### src/rtl/clk_step_ctrl.sv
// Turns the divided slow_tick into one-cycle clock enables in the main_clk domain, with debounced
// single-step and halt. Optional macro STEP_ON_TICK_EN aligns single steps to the next slow_tick rise.
module clk_step_ctrl #(
    parameter int SYNC_STAGES     = 2,
    parameter int DEBOUNCE_CYCLES = 16,
    parameter int CNT_W           = 32
) (
    input  logic             main_clk,
    input  logic             rst_n,
    input  logic             slow_tick,
    input  logic             run_mode,
    input  logic             step_btn,
    input  logic             halt,
    output logic             ce,
    output logic [CNT_W-1:0] ce_count,
    output logic [1:0]       state
);

    localparam int DB_W = (DEBOUNCE_CYCLES > 2) ? $clog2(DEBOUNCE_CYCLES) : 1;

`ifdef STEP_ON_TICK_EN
    typedef enum logic [2:0] {
        S_HALT  = 3'd0,
        S_RUN   = 3'd1,
        S_ARMED = 3'd2,
        S_PEND  = 3'd3,
        S_HOLD  = 3'd4
    } state_t;
`else
    typedef enum logic [1:0] {
        S_HALT  = 2'd0,
        S_RUN   = 2'd1,
        S_ARMED = 2'd2,
        S_HOLD  = 2'd3
    } state_t;
`endif

    logic [SYNC_STAGES-1:0] tick_sync;
    logic                   tick_prev;
    logic [1:0]             run_sync;
    logic [1:0]             halt_sync;
    logic [1:0]             btn_sync;
    logic                   tick_s;
    logic                   run_mode_s;
    logic                   halt_s;
    logic                   btn_s;
    logic                   tick_rise;
    logic [DB_W-1:0]        db_cnt;
    logic                   btn_db;
    logic                   btn_db_prev;
    logic                   btn_rise;
    state_t                 st;

    assign tick_s     = tick_sync[SYNC_STAGES-1];
    assign run_mode_s = run_sync[1];
    assign halt_s     = halt_sync[1];
    assign btn_s      = btn_sync[1];
    assign tick_rise  = tick_s & ~tick_prev;
    assign btn_rise   = btn_db & ~btn_db_prev;
    assign state      = st[1:0];

    // slow_tick is only ever sampled as data; nothing is clocked from it
    always_ff @(posedge main_clk or negedge rst_n) begin
        if (!rst_n) begin
            tick_sync <= '0;
            tick_prev <= 1'b0;
            run_sync  <= 2'b00;
            halt_sync <= 2'b00;
            btn_sync  <= 2'b00;
        end else begin
            tick_sync <= {tick_sync[SYNC_STAGES-2:0], slow_tick};
            tick_prev <= tick_s;
            run_sync  <= {run_sync[0], run_mode};
            halt_sync <= {halt_sync[0], halt};
            btn_sync  <= {btn_sync[0], step_btn};
        end
    end

    // A new button level is accepted only after DEBOUNCE_CYCLES consecutive differing samples
    always_ff @(posedge main_clk or negedge rst_n) begin
        if (!rst_n) begin
            db_cnt      <= '0;
            btn_db      <= 1'b0;
            btn_db_prev <= 1'b0;
        end else begin
            btn_db_prev <= btn_db;
            if (btn_s == btn_db) begin
                db_cnt <= '0;
            end else if (db_cnt == DB_W'(DEBOUNCE_CYCLES - 1)) begin
                btn_db <= btn_s;
                db_cnt <= '0;
            end else begin
                db_cnt <= db_cnt + DB_W'(1);
            end
        end
    end

    always_ff @(posedge main_clk or negedge rst_n) begin
        if (!rst_n) begin
            st <= S_HALT;
            ce <= 1'b0;
        end else if (halt_s) begin
            st <= S_HALT;
            ce <= 1'b0;
        end else begin
            ce <= 1'b0;
            case (st)
                S_HALT: st <= run_mode_s ? S_RUN : S_ARMED;
                S_RUN: begin
                    // pulse follows the current state, so a mode drop never swallows a tick
                    ce <= tick_rise;
                    if (!run_mode_s) st <= S_ARMED;
                end
                S_ARMED: begin
                    if (run_mode_s) begin
                        st <= S_RUN;
                    end else if (btn_rise) begin
`ifdef STEP_ON_TICK_EN
                        st <= S_PEND;
`else
                        st <= S_HOLD;
                        ce <= 1'b1;
`endif
                    end
                end
`ifdef STEP_ON_TICK_EN
                S_PEND: begin
                    if (tick_rise) begin
                        ce <= 1'b1;
                        st <= S_HOLD;
                    end
                end
`endif
                S_HOLD: begin
                    if (!btn_db) st <= run_mode_s ? S_RUN : S_ARMED;
                end
                default: st <= S_HALT;
            endcase
        end
    end

    always_ff @(posedge main_clk or negedge rst_n) begin
        if (!rst_n) begin
            ce_count <= '0;
        end else if (ce) begin
            ce_count <= ce_count + CNT_W'(1);
        end
    end

endmodule
### config.mk
export PLATFORM = ihp-sg13g2
export DESIGN_NAME = clk_step_ctrl
export DESIGN_NICKNAME = d
export VERILOG_FILES = /design/src/rtl/clk_step_ctrl.sv
export SDC_FILE = /design/constraint.sdc
export NUM_CORES = 1
export LEC_CHECK = 0
export BUFFER_PORTS_ARGS = -buffer_cell sg13g2_buf_1
export CORE_MARGIN = 20
export CORE_UTILIZATION = 40
export DETAILED_ROUTE_END_ITERATION = 7
export PLACE_DENSITY_LB_ADDON = 0.2
export SKIP_CTS_REPAIR_TIMING = 1
export SLEW_MARGIN = 20
export SYNTH_ARGS = -nofsm -noshare
export SYNTH_HDL_FRONTEND = slang
export SYNTH_SLANG_ARGS = --single-unit
### constraint.sdc
create_clock -name main_clk -period 1.05 [get_ports main_clk]
set_input_delay 0.105 -clock main_clk [delete_from_list [all_inputs] [get_ports main_clk]]
set_output_delay 0.105 -clock main_clk [all_outputs]
set_load 0.02 [all_outputs]
==> impl_metrics.json, run 1 <==
{
  "cts-root-buf": "buf_4",
  "crit_type": "flop to flop",
  "postRouteWirelength_um": 6260,
  "cp-end-kind": "flop",
  "critPathMaxStageDelay_ns": 0.26,
  "grt_max_degree": 9,
  "finalSetupViolCount": 5,
  "synth_top_cells_by_area": "dfrbpq_1 66%, xnor2_1 11%, nand4_1 3.5%",
  "setup_ws_ns": -0.0515,
  "drv_cap": 0,
  "top_level_ports": 41,
  "hpwl_um": 5010,
  "areaGrowthSynthToFinish_pct": 27.8,
  "slew_viol_final": 0,
  "numClockSinks": 50,
  "status": "finished, violations left",
  "clk_pin_slew_ns": 0.05,
  "diodes": 0,
  "taps": 0,
  "io_buffers": 40,
  "power_leakage_nw": 273,
  "rsz0062_at_grt": "yes",
  "setup_tns_ns": -0.183,
  "synth-seq-area-share_pct": 66.3,
  "initial_core_util_pct": 42.6,
  "clock_latency_ns": 0.23,
  "die_w_um": 136,
  "synth_top_area_share_pct": 66.3,
  "place_inst": 245,
  "slew_headroom_pct": 90.3,
  "crit_required_ns": 1.16,
  "min_period_over_period_pct": 105,
  "drtIter0Drc": 86,
  "fin_nets": 275,
  "clock_skew_ns": 0.00524,
  "antenna_found_initial": 0,
  "syn_area_sq_um": 3690,
  "dieArea_sq_um": 18500,
  "final_cells": 273,
  "grtUsageTotal_pct": 5.05,
  "tightest_slew_ns": 0.242,
  "die_y_um": 136,
  "grt_remaining_overflow": 0,
  "synth_cells": 162,
  "grt_pass1_wl_um": 10000,
  "violations": "setup timing",
  "synth_warnings": 1,
  "grt_pass1_vias": 1553,
  "avgSynthCellArea_sq_um": 22.8,
  "start_kind": "flop",
  "worstPathMaxFanout": 5,
  "synth-seq-cells": 50,
  "ant_nets": 0,
  "fin_util_pct": 54.5,
  "h-tree-depth": 3,
  "cts_made_buffers": 9,
  "cp_slowest_cell": "or4_1",
  "max-vdd-ir-drop_mv": 4.54,
  "clockBufferDepth": 2,
  "synth.largest_area_cell": "dfrbpq_1",
  "wire_per_inst_um": 22.9,
  "synth_ff_type": "dfrbpq_1",
  "rows": 24,
  "vias": 1438,
  "fp.coreArea_sq_um": 8670,
  "yosys-top-cells-count": "50 x dfrbpq_1, 28 x xnor2_1, 14 x nand3_1, 13 x nand2_1, 12 x nand4_1",
  "yosysMostFrequentCell": "dfrbpq_1",
  "power_density_nw_per_um2": 763,
  "layout_min_cycle_time_ns": 1.10,
  "gp_congestion": 0.500,
  "drv_fanout": 0,
  "drc_errors": 0,
  "synth.distinct_cells": 21,
  "hp-class": "flop to flop",
  "drt-vias-per-instance": 5.27,
  "detail_route.first_pass.iterations": 4,
  "synth_fp_nets": 168,
  "maxClockFrequency_ghz": 0.908,
  "worstPathCellList": "nand4_1 -> buf_4 -> or4_1 -> buf_1 -> nor3_2 -> xor2_1",
  "drive_gt1_share_pct": 14.3,
  "cts_tree": "done",
  "final-hold-violation-count": 0,
  "arrival_ns": 1.21
}
## state kept, by name (all words and copies together) (netlist names)
register     flops
btn_db           1
btn_db_prev      1
btn_sync         2
ce               1
ce_count        32
db_cnt           4
halt_sync        2
run_sync         2
state            2
tick_prev        1
tick_sync        2
## worst max-delay path: cells and delay by family (launching register included)
| family | cells | cell delay, ns |
|---|---|---|
| buffers and inverters | 2 | 0.21 |
| DFF | 1 | 0.19 |
| and+or+nand+nor | 3 | 0.45 |
| xor gates and xnor gates | 1 | 0.12 |
## stage by stage
stage	area [sq um]	hold WS, ns	total power, mW	worst slack, ns
after floorplan	3750	0.137	2.79	-0.0823
after global placement	4380	0.184	2.88	-0.0349
after detailed placement	4380	0.186	2.88	-0.0590
after CTS	4550	-0.0621	3.62	-0.0771
after global routing	4720	0.207	3.71	-0.112
final	4720	0.198	3.60	-0.0515
## kinds of logic (layout without fill, tap and decap cells)
group	count (synthesis)	count (layout)	synth area share, %
AO/OA/AOI/OAI	3	3	0.737
buffers and inverters	7	118	1.38
flip-flops	50	50	66.3
XOR/XNOR	36	36	14.1
AND/OR/NAND/NOR	65	65	16.9
multiplexers	1	1	0.491
## area by class of cell
| cell class | count | area (sq um) |
|---|---|---|
| Multi-Input combinational cell | 105 | 1240 |
| Inverter | 5 | 27.2 |
| Timing Repair Buffer | 98 | 824 |
| Clock inverter | 6 | 32.7 |
| Fill cell | 468 | 3940 |
| Clock buffer | 9 | 131 |
| Sequential cell | 50 | 2470 |
## final timing paths
kind	start	to	slack, ns	cells after the start
setup / recovery	ce_count[11]	ce_count[27]	-0.05	6
setup reg to reg	ce_count[11]	ce_count[27]	-0.05	6
hold / removal	btn_sync[0]	btn_sync[1]	0.20	0
max in group asynchronous	rst_n	ce_count[30]	0.55	3
hold reg to reg	btn_sync[0]	btn_sync[1]	0.20	0
min in group asynchronous	rst_n	ce_count[15]	0.31	2
## report_power, final
part	total [mW]	internal, mW	switching (mW)
Sequential	2.68	2.65	0.0251
Combinational	0.176	0.0667	0.109
Clock	0.746	0.333	0.413
Total	3.60	3.05	0.547
## layout by cell type (no fill, tap or decap), drive strengths merged, types with 5 or more instances in the layout
cell type  count
nor2           9
dfrbpq        50
inv           11
nand3         14
buf          103
xnor2         28
xor2           8
nand4         12
nand2         13
nor4           5
nor3           5
## per-layer routing
layer | wire (um) | global-route usage (%) | vias up
Metal1 | - | - | 819
Metal2 | 3490 | 12.9 | 619
Metal3 | 2770 | 7.91 | 0
Metal4 | 0 | 0 | 0
Metal5 | 0 | 0 | -
Note: power is estimated with default switching activity, not from simulation.
==> run 2, diff against run 1 <==
==> constraint.sdc (replaced) <==
create_clock -name main_clk -period 1.05 [get_ports main_clk]
set_input_delay 0.0525 -clock main_clk [delete_from_list [all_inputs] [get_ports main_clk]]
set_output_delay 0.0525 -clock main_clk [all_outputs]
set_load 0.02 [all_outputs]
==> run 2 against run 1 <==
  * The run still ends with setup timing unresolved
  * First-iteration DRC count down 43%
  * Clock power is essentially flat
  * Worst hold slack got worse by 0.0018 ns
  * Sequential share of layout area grew 0.077 points
  * Combinational power barely moved
  * Non-clock buffer count did not move
  * Power barely moved
  * Final cell count unchanged
  * Sequential power about the same
  * Die area is the same
  * Highest routed layer is now Metal4
  * Critical path depth did not move
==> impl_metrics.json, run 2 (same netlist as run 1, synthesis figures left out) <==
{
  "worstPathCellList": "nand4_1 -> buf_4 -> or4_1 -> buf_4 -> or3_1 -> xnor2_1",
  "metal4WireLength_um": 87,
  "path_buf_inv": 2,
  "initial_core_util_pct": 42.6,
  "grtUsageTotal_pct": 4.98,
  "rrSetupSlack_ns": -0.05,
  "regMostFlops": "ce_count",
  "numClockSinks": 50,
  "whs_ns": 0.197,
  "critPathLaunch": "ce_count[0]",
  "gp_congestion": 0.501,
  "comb_power_share_pct": 5.0,
  "fp.coreArea_sq_um": 8670,
  "clock_skew_ns": 0.00540,
  "crit_end": "ce_count[24]",
  "min_period_over_period_pct": 105,
  "violations": "setup timing",
  "p_seq_share_pct": 74.4,
  "largest_reg_flops": 32,
  "worst-path-stages": 6,
  "grt_pass1_wl_um": 9960,
  "r2r_cells": 6,
  "p_int_mw": 3.05,
  "crit_required_ns": 1.17,
  "power_density_nw_per_um2": 763,
  "postRouteWirelength_um": 6360,
  "taps": 0,
  "slew_viol_final": 0,
  "cts-root-buf": "buf_4",
  "drive_gt1_share_pct": 15.0,
  "grt_remaining_overflow": 0,
  "p_clk_share_pct": 20.7,
  "p_sw_uw": 547,
  "fillers": 456,
  "antenna_found_initial": 0,
  "tightest_slew_ns": 0.167,
  "worstPathMaxFanout": 6,
  "cp-end-kind": "flop",
  "regArea_sq_um": 2470,
  "fin_nets": 275,
  "detail_route.first_pass.iterations": 4,
  "maxClockFrequency_ghz": 0.907,
  "max-vdd-ir-drop_mv": 9.38,
  "cts_made_buffers": 9,
  "diodes": 0,
  "die_y_um": 136,
  "drtIter0Drc": 49,
  "arrival_ns": 1.22,
  "top_level_ports": 41,
  "cpMostUsedCell": "buf_4",
  "swShare_pct": 15.2,
  "h-tree-depth": 3,
  "multi_input_area_sq_um": 1230,
  "power_leakage_nw": 274,
  "layout_common_cells": "83 x buf_1, 37 x dfrbpq_1, 28 x xnor2_1",
  "ant_nets": 0,
  "worstReg2RegStart": "ce_count[0]",
  "die_w_um": 136,
  "cts_tree": "done",
  "wl_metal2_um": 3540,
  "start_kind": "flop",
  "clock_latency_ns": 0.23,
  "final-hold-violation-count": 0,
  "cp_top_family": "simple AND/OR/NAND/NOR gates",
  "clockBufferDepth": 2,
  "drc_errors": 0,
  "vias": 1473,
  "io_buffers": 40,
  "critPathMaxStageDelay_ns": 0.21,
  "wire_per_inst_um": 23.3,
  "slew_headroom_pct": 93.4,
  "crit_type": "flop to flop",
  "grt_pass1_vias": 1525,
  "rows": 24,
  "drv_cap": 0,
  "post-place-ws_ns": -0.0719,
  "finalSetupViolCount": 9,
  "hpwl_um": 5050,
  "drt-vias-per-instance": 5.40,
  "biggestRegsByFlops": "ce_count x32, db_cnt x4",
  "setup_ws_ns": -0.0520,
  "drv_fanout": 0,
  "layout_min_cycle_time_ns": 1.10,
  "clk_pin_slew_ns": 0.05,
  "areaGrowthSynthToFinish_pct": 27.8,
  "dieArea_sq_um": 18500,
  "rsz0062_at_grt": "yes",
  "grt_max_degree": 9,
  "hp-class": "flop to flop",
  "cp_slowest_cell": "or4_1",
  "dr_wl_metal3_um": 2740,
  "layout_commonest_cell": "buf_1",
  "regToRegEndpoint": "ce_count[24]",
  "status": "finished, violations left"
}
## run 2: cell types whose count changed in the layout (fill, tap and decap cells not counted)
cell	change
dfrbpq_1	-2
nor3_2	+1
dfrbpq_2	+2
nor4_2	-1
nor3_1	-1
nor4_1	+1
## run 2: worst reg2reg max path, stage by stage (launching register included)
cell and delay, ns:
dfrbpq_2 0.19, nand4_1 0.13, buf_4 0.12, or4_1 0.21
buf_4 0.10, or3_1 0.15, xnor2_1 0.09
## run 2: through the flow
| stage | cell area, sq um | power, mW | instances | utilization [%] | TNS [ns] |
|---|---|---|---|---|---|
| 2_1_floorplan | 3750 | 2.79 | 162 | - | -0.364 |
| 3_3_place_gp | 4380 | 2.88 | 245 | 50.5 | -0.0749 |
| 3_5_place_dp | 4380 | 2.89 | 245 | 50.5 | -0.220 |
| 4_1_cts | 4540 | 3.61 | 260 | 52.4 | -0.423 |
| 5_1_grt | 4720 | 3.70 | 273 | 54.5 | -1.26 |
| 6_report | 4720 | 3.60 | 273 | 54.5 | -0.162 |
## run 2: power groups by stage
stage	sequential, mW	combinational (mW)	clock [mW]
after floorplan	2.76	0.0287	0
after global placement	2.71	0.166	0
after detailed placement	2.71	0.172	0
after CTS	2.68	0.173	0.764
after global routing	2.68	0.201	0.817
final	2.68	0.178	0.745
## run 2: layout make-up
class	count	share of cell area, %
Sequential cell	50	52.4
Multi-Input combinational cell	105	26.1
Timing Repair Buffer	98	17.4
Clock buffer	9	2.77
Clock inverter	6	0.692
Inverter	5	0.576
## run 2: how the worst min path moves through the flow
stage | from | endpoint | slack, ns | depth (start not counted)
global placement | run_mode | run_sync[0] | 0.14 | 1
finish | btn_sync[0] | btn_sync[1] | 0.20 | 0
floorplan | step_btn | btn_sync[0] | 0.08 | 0
global route | btn_sync[0] | btn_sync[1] | 0.20 | 0
detailed placement | halt | halt_sync[0] | 0.14 | 1
CTS | halt | halt_sync[0] | -0.11 | 1
## run 2: per-layer routing
metal	part of all wire [%]	global-route usage (%)
Metal4	1.4	0.181
Metal5	0	0
Metal3	43	7.62
Metal2	56	12.8
==> run 3, diff against run 2 <==
CELL_PAD_IN_SITES_DETAIL_PLACEMENT = 0   (was not set)
CELL_PAD_IN_SITES_GLOBAL_PLACEMENT = 1   (was not set)
CORE_ASPECT_RATIO = 1.75   (was not set)
==> run 3 against run 2 <==
  * Critical endpoint is now ce_count[25]
  * Clock power up 0.8%
  * Sequential cell count unchanged
  * Clock skew is essentially flat
  * Combinational power rose by 10%
  * The flow still finishes with violations (setup timing)
  * Highest routed layer unchanged
  * Via count up 2.0%
  * Register-to-register slack better by 0.03 ns
  * Largest power group unchanged
  * Non-clock buffer count rose by 2
  * Utilization down 0.18 points
  * First-iteration DRC count increased by 16%
==> impl_metrics.json, run 3 (same netlist as run 1, synthesis figures left out) <==
{
  "grt_pass1_wl_um": 10100,
  "regMostFlops": "ce_count",
  "clock_latency_ns": 0.23,
  "start_kind": "flop",
  "gp_congestion": 0.509,
  "tightest_slew_ns": 0.236,
  "worstReg2RegStart": "ce_count[0]",
  "regArea_sq_um": 2470,
  "largest_reg_flops": 32,
  "rrSetupSlack_ns": -0.02,
  "min_period_over_period_pct": 102,
  "status": "finished, violations left",
  "ant_nets": 0,
  "r2r_cells": 6,
  "critPathLaunch": "ce_count[0]",
  "fillers": 487,
  "taps": 0,
  "antenna_found_initial": 0,
  "fin_util_pct": 54.3,
  "diodes": 0,
  "clock_skew_ns": 0.00580,
  "cts-root-buf": "buf_4",
  "layout_common_cells": "83 x buf_1, 39 x dfrbpq_1, 28 x xnor2_1",
  "fin_area_sq_um": 4760,
  "drc_errors": 0,
  "cts_tree": "done",
  "die_y_um": 167,
  "finalPower_mw": 3.63,
  "wire_per_inst_um": 23.5,
  "clk_pin_slew_ns": 0.05,
  "multi_input_area_sq_um": 1230,
  "h-tree-depth": 3,
  "drt-vias-per-instance": 5.44,
  "cts_made_buffers": 9,
  "regToRegEndpoint": "ce_count[25]",
  "top_level_ports": 41,
  "initial_core_util_pct": 42.1,
  "fin_nets": 277,
  "dieArea_sq_um": 18800,
  "fp.coreArea_sq_um": 8770,
  "final-hold-violation-count": 0,
  "grtUsageTotal_pct": 5.05,
  "vias": 1502,
  "crit_required_ns": 1.16,
  "grt_remaining_overflow": 0,
  "areaGrowthSynthToFinish_pct": 28.9,
  "drv_cap": 0,
  "finalSetupViolCount": 7,
  "layout_min_cycle_time_ns": 1.07,
  "crit_end": "ce_count[25]",
  "slew_headroom_pct": 90.6,
  "biggestRegsByFlops": "ce_count x32, db_cnt x4",
  "max-vdd-ir-drop_mv": 7.60,
  "drtIter0Drc": 57,
  "power_density_nw_per_um2": 763,
  "hpwl_um": 5130,
  "crit_type": "flop to flop",
  "io_buffers": 40,
  "hp-class": "input pin to asynchronous set/reset pin",
  "clockBufferDepth": 2,
  "rows": 32,
  "placed_cell_area_sq_um": 4440,
  "rsz0062_at_grt": "yes",
  "post-place-ws_ns": -0.0260,
  "detail_route.first_pass.iterations": 4,
  "layout_commonest_cell": "buf_1",
  "grt_pass1_vias": 1513,
  "power_leakage_nw": 272,
  "worstPathMaxFanout": 5,
  "postRouteWirelength_um": 6480,
  "arrival_ns": 1.19,
  "maxClockFrequency_ghz": 0.930,
  "violations": "setup timing",
  "setup_ws_ns": -0.0248,
  "die_w_um": 113,
  "numClockSinks": 50,
  "drv_fanout": 0,
  "slew_viol_final": 0,
  "grt_max_degree": 9,
  "cp-end-kind": "flop",
  "drive_gt1_share_pct": 15.2
}
[run 3: cell types whose count changed in the layout (fill, tap and decap cells not counted)]
cell / before / now
dfrbpq_2: 13 / 11
dfrbpq_1: 37 / 39
buf_4: 14 / 17
[run 3: per-stage QoR]
stage          hold slack [ns]  setup TNS (ns)  cells
2_1_floorplan           0.0847          -0.364    162
3_3_place_gp             0.136         -0.0287    251
3_5_place_dp             0.136         -0.0960    251
4_1_cts                 -0.123          -0.224    267
5_1_grt                  0.161           -1.10    276
6_report                 0.166          -0.116    276
[run 3: how the worst min path moves through the flow]
| stage | depth (start not counted) | slack (ns) | to |
|---|---|---|---|
| floorplan | 0 | 0.08 | btn_sync[0] |
| global placement | 1 | 0.14 | run_sync[0] |
| detailed placement | 1 | 0.14 | btn_sync[0] |
| CTS | 1 | -0.12 | btn_sync[0] |
| global route | 2 | 0.16 | tick_prev |
| finish | 2 | 0.17 | tick_prev |
[run 3: metal layers]
| layer | global-route usage [%] | routed length, um | part of all wire (%) | vias to the layer above |
|---|---|---|---|---|
| Metal5 | 0 | 0 | 0 | - |
| Metal4 | 0 | 73 | 1.1 | 0 |
| Metal3 | 6.77 | 2550 | 39 | 14 |
| Metal2 | 14.3 | 3860 | 60 | 664 |
| Metal1 | - | - | - | 824 |
[run 3: power breakdown]
group | internal, mW | switching, mW | total, mW
clock network | 0.343 | 0.407 | 0.751
logic | 0.0832 | 0.113 | 0.196
registers | 2.65 | 0.0296 | 2.68
[run 3: layout make-up]
type	instances	area share (%)
sequential	50	51.9
multi-input combinational	105	25.9
timing repair buffer	100	18.1
clock buffer	10	2.90
clock inverter	6	0.686
inverter	5	0.572
[run 3: critical path, stage by stage (launching register included)]
cell and delay (ns):
dfrbpq_2 0.20, nand4_1 0.12, buf_4 0.11, or4_1 0.23, buf_4 0.11, nor3_2 0.08, xnor2_1 0.10
